===== src/rtl/key_entry_pkg.sv =====
`default_nettype none
// ============================================================================
//  Module      : key_entry_pkg
//  Description : Shared types and defaults for the key_entry block: the
//                debounce FSM state encoding, default cycle counts and a
//                helper that picks the lowest-numbered pressed button.
//  Revision    : 1.0  initial release
// ============================================================================
package key_entry_pkg;

    // Debouncer state encoding.
    typedef enum logic [1:0] {
        ST_IDLE        = 2'd0,
        ST_DEB_PRESS   = 2'd1,
        ST_HELD        = 2'd2,
        ST_DEB_RELEASE = 2'd3
    } state_t;

    // 10 ms and 5 s at a 50 MHz clock.
    localparam int unsigned C_DEBOUNCE_DEFAULT = 500000;
    localparam int unsigned C_TIMEOUT_DEFAULT  = 250000000;

    // Index of the lowest set bit; only meaningful when pressed != 0.
    function automatic logic [1:0] lowest_index(input logic [3:0] pressed);
        logic [1:0] idx;
        idx = 2'd0;
        for (int i = 3; i >= 0; i--) begin
            if (pressed[i]) begin
                idx = 2'(i);
            end
        end
        return idx;
    endfunction

endpackage
`default_nettype wire


===== src/rtl/key_entry_sync2.sv =====
`default_nettype none
// ============================================================================
//  Module      : sync2
//  Description : Two-flop synchronizer for asynchronous level inputs.
//  Revision    : 1.0  initial release
//  Ports       : clk  - destination clock
//                rst  - asynchronous active-low reset (loads RESET_VAL)
//                d    - asynchronous input bus
//                q    - synchronized output bus
// ============================================================================
module sync2 #(
    parameter int              WIDTH     = 1,
    parameter logic [WIDTH-1:0] RESET_VAL = '0
) (
    input  logic             clk,
    input  logic             rst,
    input  logic [WIDTH-1:0] d,
    output logic [WIDTH-1:0] q
);

    logic [WIDTH-1:0] stage1_q;
    logic [WIDTH-1:0] stage1_d;
    logic [WIDTH-1:0] stage2_q;
    logic [WIDTH-1:0] stage2_d;

    always_comb begin
        stage1_d = d;
        stage2_d = stage1_q;
    end

    always_ff @(posedge clk or negedge rst) begin
        if (!rst) begin
            stage1_q <= RESET_VAL;
            stage2_q <= RESET_VAL;
        end else begin
            stage1_q <= stage1_d;
            stage2_q <= stage2_d;
        end
    end

    assign q = stage2_q;

endmodule
`default_nettype wire


===== src/rtl/key_entry.sv =====
`default_nettype none
// ============================================================================
//  Module      : key_entry
//  Description : Debounced 4-button key entry. Accepts one press at a time
//                (lowest-numbered button wins), emits a one-hot one-cycle
//                enable pulse and captures the digit switches with it.
//                Optional inactivity timeout when KEY_ENTRY_TIMEOUT_EN is
//                defined; otherwise timeout is tied low.
//  Revision    : 1.0  initial release
//  Ports       : clk     - system clock, rising edge
//                rst     - asynchronous active-low reset
//                btn_n   - raw active-low push-buttons (async)
//                sw      - raw digit switches (async)
//                enable  - one-hot pulse per accepted press
//                digit   - switch value captured at accepted press
//                busy    - state != IDLE
//                timeout - one-cycle inactivity pulse
// ============================================================================
module key_entry
    import key_entry_pkg::*;
#(
    parameter int unsigned DEBOUNCE_CYCLES = C_DEBOUNCE_DEFAULT,
    parameter int unsigned TIMEOUT_CYCLES  = C_TIMEOUT_DEFAULT
) (
    input  logic       clk,
    input  logic       rst,
    input  logic [3:0] btn_n,
    input  logic [3:0] sw,
    output logic [3:0] enable,
    output logic [3:0] digit,
    output logic       busy,
    output logic       timeout
);

    localparam int               CNT_W    = $clog2(DEBOUNCE_CYCLES);
    localparam logic [CNT_W-1:0] CNT_LAST = CNT_W'(DEBOUNCE_CYCLES - 1);

    if (DEBOUNCE_CYCLES < 2) begin : g_bad_debounce
        $error("key_entry: DEBOUNCE_CYCLES must be at least 2");
    end
    if (TIMEOUT_CYCLES < 1) begin : g_bad_timeout
        $error("key_entry: TIMEOUT_CYCLES must be at least 1");
    end

    // ------------------------------------------------------------------
    // Input synchronizers. Buttons reset to "released" so a button held
    // through reset is seen as a fresh press once reset lifts.
    // ------------------------------------------------------------------
    logic [3:0] btn_n_s;
    logic [3:0] sw_s;

    sync2 #(.WIDTH(4), .RESET_VAL(4'hF)) u_sync_btn (
        .clk (clk),
        .rst (rst),
        .d   (btn_n),
        .q   (btn_n_s)
    );

    sync2 #(.WIDTH(4), .RESET_VAL(4'h0)) u_sync_sw (
        .clk (clk),
        .rst (rst),
        .d   (sw),
        .q   (sw_s)
    );

    logic [3:0] pressed;
    logic       any_pressed;

    assign pressed     = ~btn_n_s;
    assign any_pressed = |pressed;

    // ------------------------------------------------------------------
    // Debounce FSM with one shared counter for press and release.
    // ------------------------------------------------------------------
    state_t           state_q,  state_d;
    logic [CNT_W-1:0] cnt_q,    cnt_d;
    logic [1:0]       sel_q,    sel_d;
    logic [3:0]       enable_q, enable_d;
    logic [3:0]       digit_q,  digit_d;

    always_comb begin
        state_d  = state_q;
        cnt_d    = cnt_q;
        sel_d    = sel_q;
        enable_d = 4'h0;
        digit_d  = digit_q;
        case (state_q)
            ST_IDLE: begin
                if (any_pressed) begin
                    sel_d   = lowest_index(pressed);
                    cnt_d   = '0;
                    state_d = ST_DEB_PRESS;
                end
            end
            ST_DEB_PRESS: begin
                if (!pressed[sel_q]) begin
                    state_d = ST_IDLE;
                end else if (cnt_q == CNT_LAST) begin
                    enable_d = 4'(1) << sel_q;
                    digit_d  = sw_s;
                    state_d  = ST_HELD;
                end else begin
                    cnt_d = cnt_q + CNT_W'(1);
                end
            end
            ST_HELD: begin
                // Every button must be up before the release is debounced,
                // so secondary buttons cannot sneak in a second pulse.
                if (!any_pressed) begin
                    cnt_d   = '0;
                    state_d = ST_DEB_RELEASE;
                end
            end
            ST_DEB_RELEASE: begin
                if (any_pressed) begin
                    cnt_d   = '0;
                    state_d = ST_HELD;
                end else if (cnt_q == CNT_LAST) begin
                    state_d = ST_IDLE;
                end else begin
                    cnt_d = cnt_q + CNT_W'(1);
                end
            end
            default: begin
                state_d = ST_IDLE;
            end
        endcase
    end

    always_ff @(posedge clk or negedge rst) begin
        if (!rst) begin
            state_q  <= ST_IDLE;
            cnt_q    <= '0;
            sel_q    <= 2'd0;
            enable_q <= 4'h0;
            digit_q  <= 4'h0;
        end else begin
            state_q  <= state_d;
            cnt_q    <= cnt_d;
            sel_q    <= sel_d;
            enable_q <= enable_d;
            digit_q  <= digit_d;
        end
    end

    assign enable = enable_q;
    assign digit  = digit_q;
    assign busy   = (state_q != ST_IDLE);

    // ------------------------------------------------------------------
    // Optional inactivity timeout.
    // ------------------------------------------------------------------
`ifdef KEY_ENTRY_TIMEOUT_EN
    localparam int              TO_W    = $clog2(TIMEOUT_CYCLES + 1);
    localparam logic [TO_W-1:0] TO_FULL = TO_W'(TIMEOUT_CYCLES);
    localparam logic [TO_W-1:0] TO_LAST = TO_W'(TIMEOUT_CYCLES - 1);

    logic [TO_W-1:0] to_cnt_q,  to_cnt_d;
    logic            timeout_q, timeout_d;

    // The counter parks at TIMEOUT_CYCLES once expired. Resetting it to that
    // parked value means nothing fires until the first accepted press.
    always_comb begin
        to_cnt_d  = to_cnt_q;
        timeout_d = 1'b0;
        if (|enable_q) begin
            to_cnt_d = '0;
        end else if ((state_q == ST_IDLE) && (to_cnt_q != TO_FULL)) begin
            to_cnt_d = to_cnt_q + TO_W'(1);
            if (to_cnt_q == TO_LAST) begin
                timeout_d = 1'b1;
            end
        end
    end

    always_ff @(posedge clk or negedge rst) begin
        if (!rst) begin
            to_cnt_q  <= TO_FULL;
            timeout_q <= 1'b0;
        end else begin
            to_cnt_q  <= to_cnt_d;
            timeout_q <= timeout_d;
        end
    end

    assign timeout = timeout_q;
`else
    assign timeout = 1'b0;
`endif

endmodule
`default_nettype wire


===== config.mk =====
export PLATFORM = asap7
export DESIGN_NAME = key_entry
export DESIGN_NICKNAME = d
export VERILOG_FILES = /design/src/rtl/key_entry_pkg.sv /design/src/rtl/key_entry_sync2.sv /design/src/rtl/key_entry.sv
export SDC_FILE = /design/constraint.sdc
export NUM_CORES = 1
export LEC_CHECK = 0
export BUFFER_PORTS_ARGS = -buffer_cell BUFx2_ASAP7_75t_R
export CORE_MARGIN = 2.5
export CORE_UTILIZATION = 50
export CORNER = WC
export CTS_BUF_LIST = BUFx2_ASAP7_75t_R
export DETAILED_ROUTE_END_ITERATION = 16
export GPL_TIMING_DRIVEN = 0
export PLACE_DENSITY = 0.75
export RECOVER_POWER = 25
export SLEW_MARGIN = 40
export SYNTH_ARGS = -nofsm -noshare
export SYNTH_HDL_FRONTEND = slang
export SYNTH_SLANG_ARGS = --single-unit

===== constraint.sdc =====
# times in ps, capacitances in fF
create_clock -name clk -period 610 [get_ports clk]
set_input_delay 91.5 -clock clk [delete_from_list [all_inputs] [get_ports clk]]
set_output_delay 91.5 -clock clk [all_outputs]
set_load 0.5 [all_outputs]

==> results of run 1 <==
cell usage after synthesis, drive strengths merged, types with 2 or more instances:
master      n
AND2        6
AND4        5
AOI21       3
BUF        16
OR5         4
AND3       11
OAI21       5
NAND2       9
OA211      12
INV        35
AO21        7
OR4         7
OR3         8
XOR2        3
NOR2        7
OA21       11
XNOR2       3
OA22        2
DFFASRHQN  47
worst reg2reg max path, stage delays in order, from the launching register on:
cell	delay, ps
DFFASRHQNx1	126
OR4x1	71
BUFx6f	35
XNOR2x1	34
AO222x2	75
OR4x2	89
BUFx6f	43
OAI21x1	19
OA211x2	44
BUFx6f	24
routing by layer:
| layer | vias to the layer above | track usage | part of all wire |
|---|---|---|---|
| M7 | - | 0 | 0 |
| M6 | 0 | 0 | 0 |
| M5 | 0 | 0.0131 | 0.039 |
| M4 | 18 | 0.0128 | 0.072 |
| M3 | 90 | 0.0782 | 0.49 |
| M2 | 1141 | 0.0899 | 0.39 |
| M1 | 809 | - | - |
path summary, 6_finish.rpt:
| check | slack (ps) | end | start |
|---|---|---|---|
| setup / recovery | 27 | cnt_q[17] | u_sync_btn.q[0] |
| hold / removal | 15 | enable[3] | rst |
| setup reg to reg | 27 | cnt_q[17] | u_sync_btn.q[0] |
| hold reg to reg | 61 | u_sync_sw.q[3] | u_sync_sw.stage1_q[3] |
| max in group asynchronous | 443 | u_sync_btn.stage1_q[3] | rst |
| min in group clk | 23 | u_sync_btn.stage1_q[2] | btn_n[2] |
registers in the layout (all words and copies together) (netlist names):
name                 count
digit                    4
sel_q                    2
u_sync_sw.stage1_q       4
state_q                  2
u_sync_btn.q             4
u_sync_sw.q              4
enable                   4
cnt_q                   19
u_sync_btn.stage1_q      4
placed cells by master (no fill, tap or decap), drive strengths merged, types with 2 or more instances in the layout:
cell type	count
AND2	6
AND3	11
AND4	5
AO21	7
AOI21	3
BUF	51
DFFASRHQN	47
INV	37
NAND2	9
NOR2	7
OA21	11
OA211	12
OA22	2
OAI21	5
OR3	8
OR4	7
OR5	4
TIEHI	47
XNOR2	3
XOR2	3
stage by stage:
step,cells,instance area [sq um]
after floorplan,255,34.5
after global placement,331,37.5
after detailed placement,333,38.1
after CTS,350,39.4
after global routing,350,38.9
final,350,38.9
power by group through the flow:
stage               logic (mW)  clock network, mW  registers, mW
global route            0.0572             0.0343         0.0604
detailed placement      0.0535                  0         0.0614
global placement        0.0521                  0         0.0613
finish                  0.0539             0.0311         0.0598
floorplan               0.0447                  0         0.0608
CTS                     0.0546             0.0322         0.0598
cell type report:
type                    count  area (sq um)
inverters                  35          1.53
repair buffers             29          2.14
plain buffers              16          1.59
clock buffers               6         0.437
fillers                   350          23.6
flip-flops and latches     47          17.8
well taps                  58          1.69
clock inverters             2         0.146
multi-input cells         109          11.5
tie cells                  48          2.10
cell families (layout without fill, tap and decap cells):
logic type,after synthesis,in the layout,share of synthesized area
flip-flops,47,47,0.548
AO/OA/AOI/OAI,43,43,0.148
buffers and inverters,51,88,0.0960
AND/OR/NAND/NOR,60,60,0.175
other,2,48,0.00269
XOR/XNOR,6,6,0.0300
==> flow_summary.toml, run 1 <==
[setup_path]
worstPathCellList = "OR4x1 -> BUFx6f -> XNOR2x1 -> AO222x2 -> OR4x2 -> BUFx6f -> OAI21x1 -> OA211x2 -> BUFx6f"
cp_data_arrival_time_ps = 642
crit_fanout = 10
cp.buffers_inverters = 3
required_ps = 669
crit_path_frequent_cell = "BUFx6f"
slowest_delay_ps = 126
cp.depth = 9
r2r_cells = 9
cpLargestDelayFamily = "simple AND/OR/NAND/NOR gates"
cp-start-kind = "flip-flop"
end_kind = "flip-flop"
crit_slowest_cell = "DFFASRHQNx1"
path_class = "flip-flop to flip-flop"

[power_and_ir_drop]
internal-power_mw = 0.0882
vdd_drop_max_mv = 1.20
p_sw_mw = 0.0563
seqPwrFrac = 0.413
power_frac_comb = 0.372
p_per_area_nw_per_um2 = 3720
swShare = 0.389
p_leak_nw = 390
power_frac_clock = 0.215
totalPowerFinal_mw = 0.145

[detailed_routing]
wl_m3_um = 254
wl_per_cell_um = 1.48
routed_wl_um = 517
route.m4.wl_um = 37
drtIter0Drc = 80
firstDrtPassIters = 2
drc_errors = 0
vias = 2058
route.layer.m2.wl_um = 204
viasPerCell = 5.88
drt.antenna.violating_nets = 0

[clocking]
cts_root_buf = "BUFx2"
post_cts_resized = 0
cts_tree = "built"
post-cts-setup-buffer-count = 0
clk_latency_ps = 83
cts.path.max_buffers = 2
cts_sinks = 47
postCtsHoldBufs = 9
htreeDepth = 2
numCtsBuffers = 5
clk_pin_slew_ps = 63

[layout]
postLayoutCoreUtil = 0.622
drive_above_1_share = 0.322
synthToLayoutAreaGrowth_pct = 19.8
diodes = 0
nets = 301

[logic_synthesis]
syn_area_sq_um = 32.5
synth_top_area_cell = "DFFASRHQNx1"
synth_cells = 209
yosys-top-cells-area = "DFFASRHQNx1, INVx1, OA211x2, OA21x2, AND3x1"
syn_avg_cell_area_sq_um = 0.156
ys_warn_count = 1
yosysTopAreaCellShare = 0.548
synth_flop_cell = "DFFASRHQNx1"
async_flop_share = 1.00
ys_types = 32
synth_seq_cells = 47
yosysSeqAreaShare = 0.548

[timing]
tightest_slew_ps = 165
max_freq_mhz = 1720
hold_ws_ps = 14.6
rsz0062_at_grt = "false"
setup_viol = 0
skew_ps = 8.74
slew_headroom = 0.485
setup_ws_ps = 27.2
hold_viol = 0
final_max_slew_viol_count = 0
tns_ps = 0
fin_crit_ps = 583
timing.final.crit_share = 0.955

[floorplan]
start_util = 0.520
die_h_um = 13.1
io_pins = 20
die_w_um = 13.1
row_count = 29
core_sq_um = 62.6
die_area_sq_um = 171

[placed_design]
gp_congestion = 0.540
place_hpwl_um = 388
dp_slack_ps = 39.2
port_buffers = 18

[global_routing]
grt-ovfl-total = 0
grt_usage = 0.0399
grt_max_degree = 26
grt_pass1_vias = 1924
grt_first_pass_wirelength_um = 897

[job]
maxCapViolations = 0

[status]
status = "complete, no violations"

[hold_path]
min-delay-path-class = "primary input to asynchronous set/reset pin"
(Power assumes the default switching activity.)
==> run 2: changes to the inputs <==
CORE_ASPECT_RATIO = 1.4   (was unset)
PLACE_DENSITY = 0.78   (was 0.75)
clock period = 499 ps   (was 610 ps; I/O delays follow)
==> flow_summary.toml, run 2 (same netlist as run 1, synthesis figures left out) <==
[setup_path]
r2r_slack_ps = -24
cp_data_arrival_time_ps = 580
r2r_cells = 7
crit_path_frequent_cell = "OR5x1"
slowest_delay_ps = 106
end_kind = "flip-flop"
path_class = "flip-flop to flip-flop"
required_ps = 556
cpLargestDelayFamily = "simple AND/OR/NAND/NOR gates"
crit_slowest_cell = "DFFASRHQNx1"
rr_startpoint = "cnt_q[0]"
timing.rr.end = "cnt_q[10]"
cp.buffers_inverters = 2
cp-start-kind = "flip-flop"
worstPathCellList = "BUFx6f -> OR5x1 -> OR3x1 -> BUFx2 -> OR5x1 -> XOR2x2 -> AND2x2"
crit_fanout = 6

[timing]
max_freq_mhz = 1910
skew_ps = 11.0
timing.final.crit_share = 1.05
slew_headroom = 0.529
tns_ps = -162
final_max_slew_viol_count = 0
setup_viol = 10
hold_viol = 0
setup_ws_ps = -24.2
rsz0062_at_grt = "true"
tightest_slew_ps = 151
hold_ws_ps = 21.4
fin_crit_ps = 523

[floorplan]
die_area_sq_um = 172
start_util = 0.525
io_pins = 20
die_w_um = 11.8
die_h_um = 14.5
row_count = 34
core_sq_um = 62.0

[detailed_routing]
wl_per_cell_um = 1.42
viasPerCell = 5.54
drt.antenna.violating_nets = 0
firstDrtPassIters = 3
drtIter0Drc = 60
drc_errors = 0
routed_wl_um = 554
vias = 2162

[placed_design]
port_buffers = 18
place_hpwl_um = 382
gp_congestion = 0.496
dp_slack_ps = -65.4

[global_routing]
grt_max_degree = 21
grt_pass1_vias = 2052
grt_usage = 0.0399
grt_first_pass_wirelength_um = 905
grt-ovfl-total = 0

[power_and_ir_drop]
internal-power_mw = 0.118
vdd_drop_max_mv = 1.68
p_sw_mw = 0.0735
seqPwrFrac = 0.378
power_frac_clock = 0.201
p_leak_nw = 447
power_frac_comb = 0.420
swShare = 0.384
p_per_area_nw_per_um2 = 4550

[clocking]
clk_latency_ps = 85
cts_root_buf = "BUFx2"
numCtsBuffers = 5
cts_sinks = 47
cts_tree = "built"
htreeDepth = 2
cts.path.max_buffers = 2
clk_pin_slew_ps = 68

[layout]
drive_above_1_share = 0.401
layout_commonest_cell = "BUFx2"
synthToLayoutAreaGrowth_pct = 29.5
nets = 331
fillCellCount = 315
final_cell_mix = "BUFx2, DFFASRHQNx1, TIEHIx1"
largest_reg_flops = 19
diodes = 0
regMostFlops = "cnt_q"

[hold_path]
min-delay-path-class = "primary input to asynchronous set/reset pin"

[job]
maxCapViolations = 0

[status]
status = "finished, violations left"
violations = "setup timing"
run 2: worst max path at each step:
stage,endpoint,startpoint,slack (ps),depth (start not counted)
floorplan,cnt_q[17],u_sync_btn.q[1],-44,9
global placement,cnt_q[17],u_sync_btn.q[1],-66,9
detailed placement,cnt_q[17],u_sync_btn.q[1],-65,9
CTS,cnt_q[10],u_sync_btn.q[0],-42,8
global route,cnt_q[2],u_sync_btn.q[3],-36,8
finish,cnt_q[10],cnt_q[0],-24,7
run 2: cell type report:
class	instances	area (sq um)	share of cell area
sequential	47	17.8	0.423
multi-input combinational	109	11.6	0.276
timing repair buffer	64	5.22	0.124
tie	48	2.10	0.0499
tap	68	1.98	0.0471
inverter	35	1.56	0.0371
buffer	11	1.18	0.0281
clock buffer	5	0.365	0.00866
clock inverter	3	0.248	0.00589
run 2: repair_timing:
action	4_1_cts	5_1_grt
setup endpoints to repair	20	23
resized for setup	5	10
endpoints found under the hold margin	16	8
hold buffers	11	8
setup buffers	11	15
pin swaps	17	12
run 2: worst register-to-register path, stage by stage (launching register included):
cell and delay, ps:
DFFASRHQNx1 106, BUFx6f 37, OR5x1 86, OR3x1 55, BUFx2 37, OR5x1 89
XOR2x2 57, AND2x2 28
run 2: metrics by stage:
| step | cells | utilization | total power, mW | cell area [sq um] |
|---|---|---|---|---|
| floorplan | 255 | - | 0.129 | 34.5 |
| global placement | 341 | 0.610 | 0.138 | 37.8 |
| detailed placement | 343 | 0.619 | 0.140 | 38.3 |
| CTS | 369 | 0.651 | 0.184 | 40.3 |
| global route | 390 | 0.679 | 0.200 | 42.1 |
| finish | 390 | 0.679 | 0.192 | 42.1 |
run 2: layer usage:
| layer | global-route usage | wire length (um) | up-vias |
|---|---|---|---|
| M6 | 0 | 0 | 0 |
| M4 | 0.0160 | 46 | 21 |
| M5 | 0.0155 | 22 | 0 |
| M7 | 0 | 0 | - |
| M1 | - | - | 869 |
| M3 | 0.0850 | 303 | 89 |
| M2 | 0.0771 | 181 | 1183 |
run 2: power by group through the flow:
stage	combinational, mW	sequential (mW)	clock, mW
6_report	0.0806	0.0725	0.0386
5_1_grt	0.0851	0.0729	0.0422
4_1_cts	0.0715	0.0729	0.0394
3_5_place_dp	0.0650	0.0751	0
3_3_place_gp	0.0634	0.0751	0
2_1_floorplan	0.0545	0.0743	0
==> run 3: changes to the inputs <==
BUFFER_PORTS_ARGS = -buffer_cell BUFx3_ASAP7_75t_R   (was -buffer_cell BUFx2_ASAP7_75t_R)
PLACE_DENSITY = 0.79   (was 0.78)
==> flow_summary.toml, run 3 (same netlist as run 1, synthesis figures left out) <==
[status]
violations = "setup timing"
status = "finished, violations left"

[setup_path]
cp_data_arrival_time_ps = 583
crit_slowest_cell = "DFFASRHQNx1"
timing.rr.end = "cnt_q[10]"
cp.depth = 7
cp-start-kind = "flip-flop"
r2r_cells = 7
slowest_delay_ps = 106
crit_path_frequent_cell = "OR5x1"
crit_start = "cnt_q[0]"
path_class = "flip-flop to flip-flop"
end_kind = "flip-flop"
worstPathCellList = "BUFx6f -> OR5x1 -> OR3x1 -> BUFx3 -> OR5x1 -> XOR2x2 -> AND2x2"
cp.buffers_inverters = 2
r2r_slack_ps = -27
required_ps = 556
critPathCapture = "cnt_q[10]"
cpLargestDelayFamily = "simple AND/OR/NAND/NOR gates"
rr_startpoint = "cnt_q[0]"
crit_fanout = 5

[global_routing]
grt_usage = 0.0395
grt_pass1_vias = 1936
grt_first_pass_wirelength_um = 892
grt_max_degree = 48
grt-ovfl-total = 0

[floorplan]
start_util = 0.525
row_count = 34
core_sq_um = 62.0
die_w_um = 11.8
io_pins = 20
die_area_sq_um = 172
die_h_um = 14.5

[layout]
synthToLayoutAreaGrowth_pct = 28.7
register_area_sq_um = 17.8
largest_reg_flops = 19
finalNonFillerCells = 385
final_cell_mix = "DFFASRHQNx1, TIEHIx1, BUFx2"
nets = 327
fillCellCount = 344
drive_above_1_share = 0.388
diodes = 0
regMostFlops = "cnt_q"
multi_input_area_sq_um = 11.6

[timing]
setup_ws_ps = -27.2
hold_viol = 0
timing.final.crit_share = 1.05
setup_viol = 11
tightest_slew_ps = 162
skew_ps = 9.55
fin_crit_ps = 526
rsz0062_at_grt = "true"
max_freq_mhz = 1900
final_max_slew_viol_count = 0
slew_headroom = 0.492

[clocking]
numCtsBuffers = 5
clk_pin_slew_ps = 66
cts.path.max_buffers = 2
cts_root_buf = "BUFx2"
cts_sinks = 47
cts_tree = "built"
htreeDepth = 2
clk_latency_ps = 84

[placed_design]
place_hpwl_um = 371
gp_congestion = 0.505
place_inst = 341
port_buffers = 18

[detailed_routing]
drtIter0Drc = 31
wl_per_cell_um = 1.50
vias = 2231
firstDrtPassIters = 2
drt.antenna.violating_nets = 0
viasPerCell = 5.79
drc_errors = 0
routed_wl_um = 576

[power_and_ir_drop]
totalPowerFinal_mw = 0.191
p_leak_nw = 446
vdd_drop_max_mv = 1.35
p_per_area_nw_per_um2 = 4570

[hold_path]
min-delay-path-class = "primary input to asynchronous set/reset pin"

[job]
maxCapViolations = 0
-- run 3: metal layers --
metal	GRT usage	wire length [um]	vias up
M7	0	0	-
M4	0.0149	50	19
M6	0	0	0
M5	0.0152	17	0
M2	0.0779	184	1236
M3	0.0836	322	116
M1	-	-	860
-- run 3: worst min-delay path by stage --
stage	from	end	slack, ps	cells after the start
global placement	u_sync_btn.stage1_q[1]	u_sync_btn.q[1]	67	1
finish	rst	digit[2]	24	3
CTS	btn_n[3]	u_sync_btn.stage1_q[3]	2	2
floorplan	rst	u_sync_btn.q[0]	32	0
detailed placement	u_sync_btn.stage1_q[2]	u_sync_btn.q[2]	68	1
global route	rst	digit[2]	16	3
-- run 3: layout make-up --
type                            instances  share of cell area
Sequential cell                        47               0.426
Tie cell                               48              0.0502
Timing Repair Buffer                   61               0.125
Clock buffer                            5             0.00871
Tap cell                               68              0.0474
Multi-Input combinational cell        109               0.278
Inverter                               35              0.0369
Clock inverter                          2             0.00383
Buffer                                 10              0.0247
-- run 3: where the power goes --
part | switching [mW] | leakage [nW] | internal (mW)
clock network | 0.0274 | 7.19 | 0.00969
registers | 0.00512 | 98.6 | 0.0672
logic | 0.0408 | 340 | 0.0403
total | 0.0734 | 446 | 0.117
-- run 3: worst register-to-register path, stage delays in order, from the launching register on --
cell,delay (ps)
DFFASRHQNx1,106
BUFx6f,36
OR5x1,85
OR3x1,57
BUFx3,37
OR5x1,92
XOR2x2,58
AND2x2,28
-- run 3: through the flow --
stage                     cell area (sq um)  setup TNS [ps]   util  setup WS, ps  hold WS (ps)
after detailed placement               38.1            -584  0.615         -68.5          67.7
after CTS                              39.9            -363  0.644         -45.5          2.04
after global routing                   41.9            -300  0.676         -42.2          15.8
after floorplan                        34.5            -245      -         -44.5          32.0
final                                  41.9            -125  0.676         -27.2          24.5
after global placement                 38.1            -544  0.615         -66.7          67.2
-- run 3: timing repair --
item                                    4_1_cts  5_1_grt
setup buffers                                13        8
endpoints found under the setup margin       20       22
hold buffers                                  8       10
pin swaps                                    16       13
cloned                                        1        1
gates resized for setup                       5       11
endpoints found under the hold margin         8       13
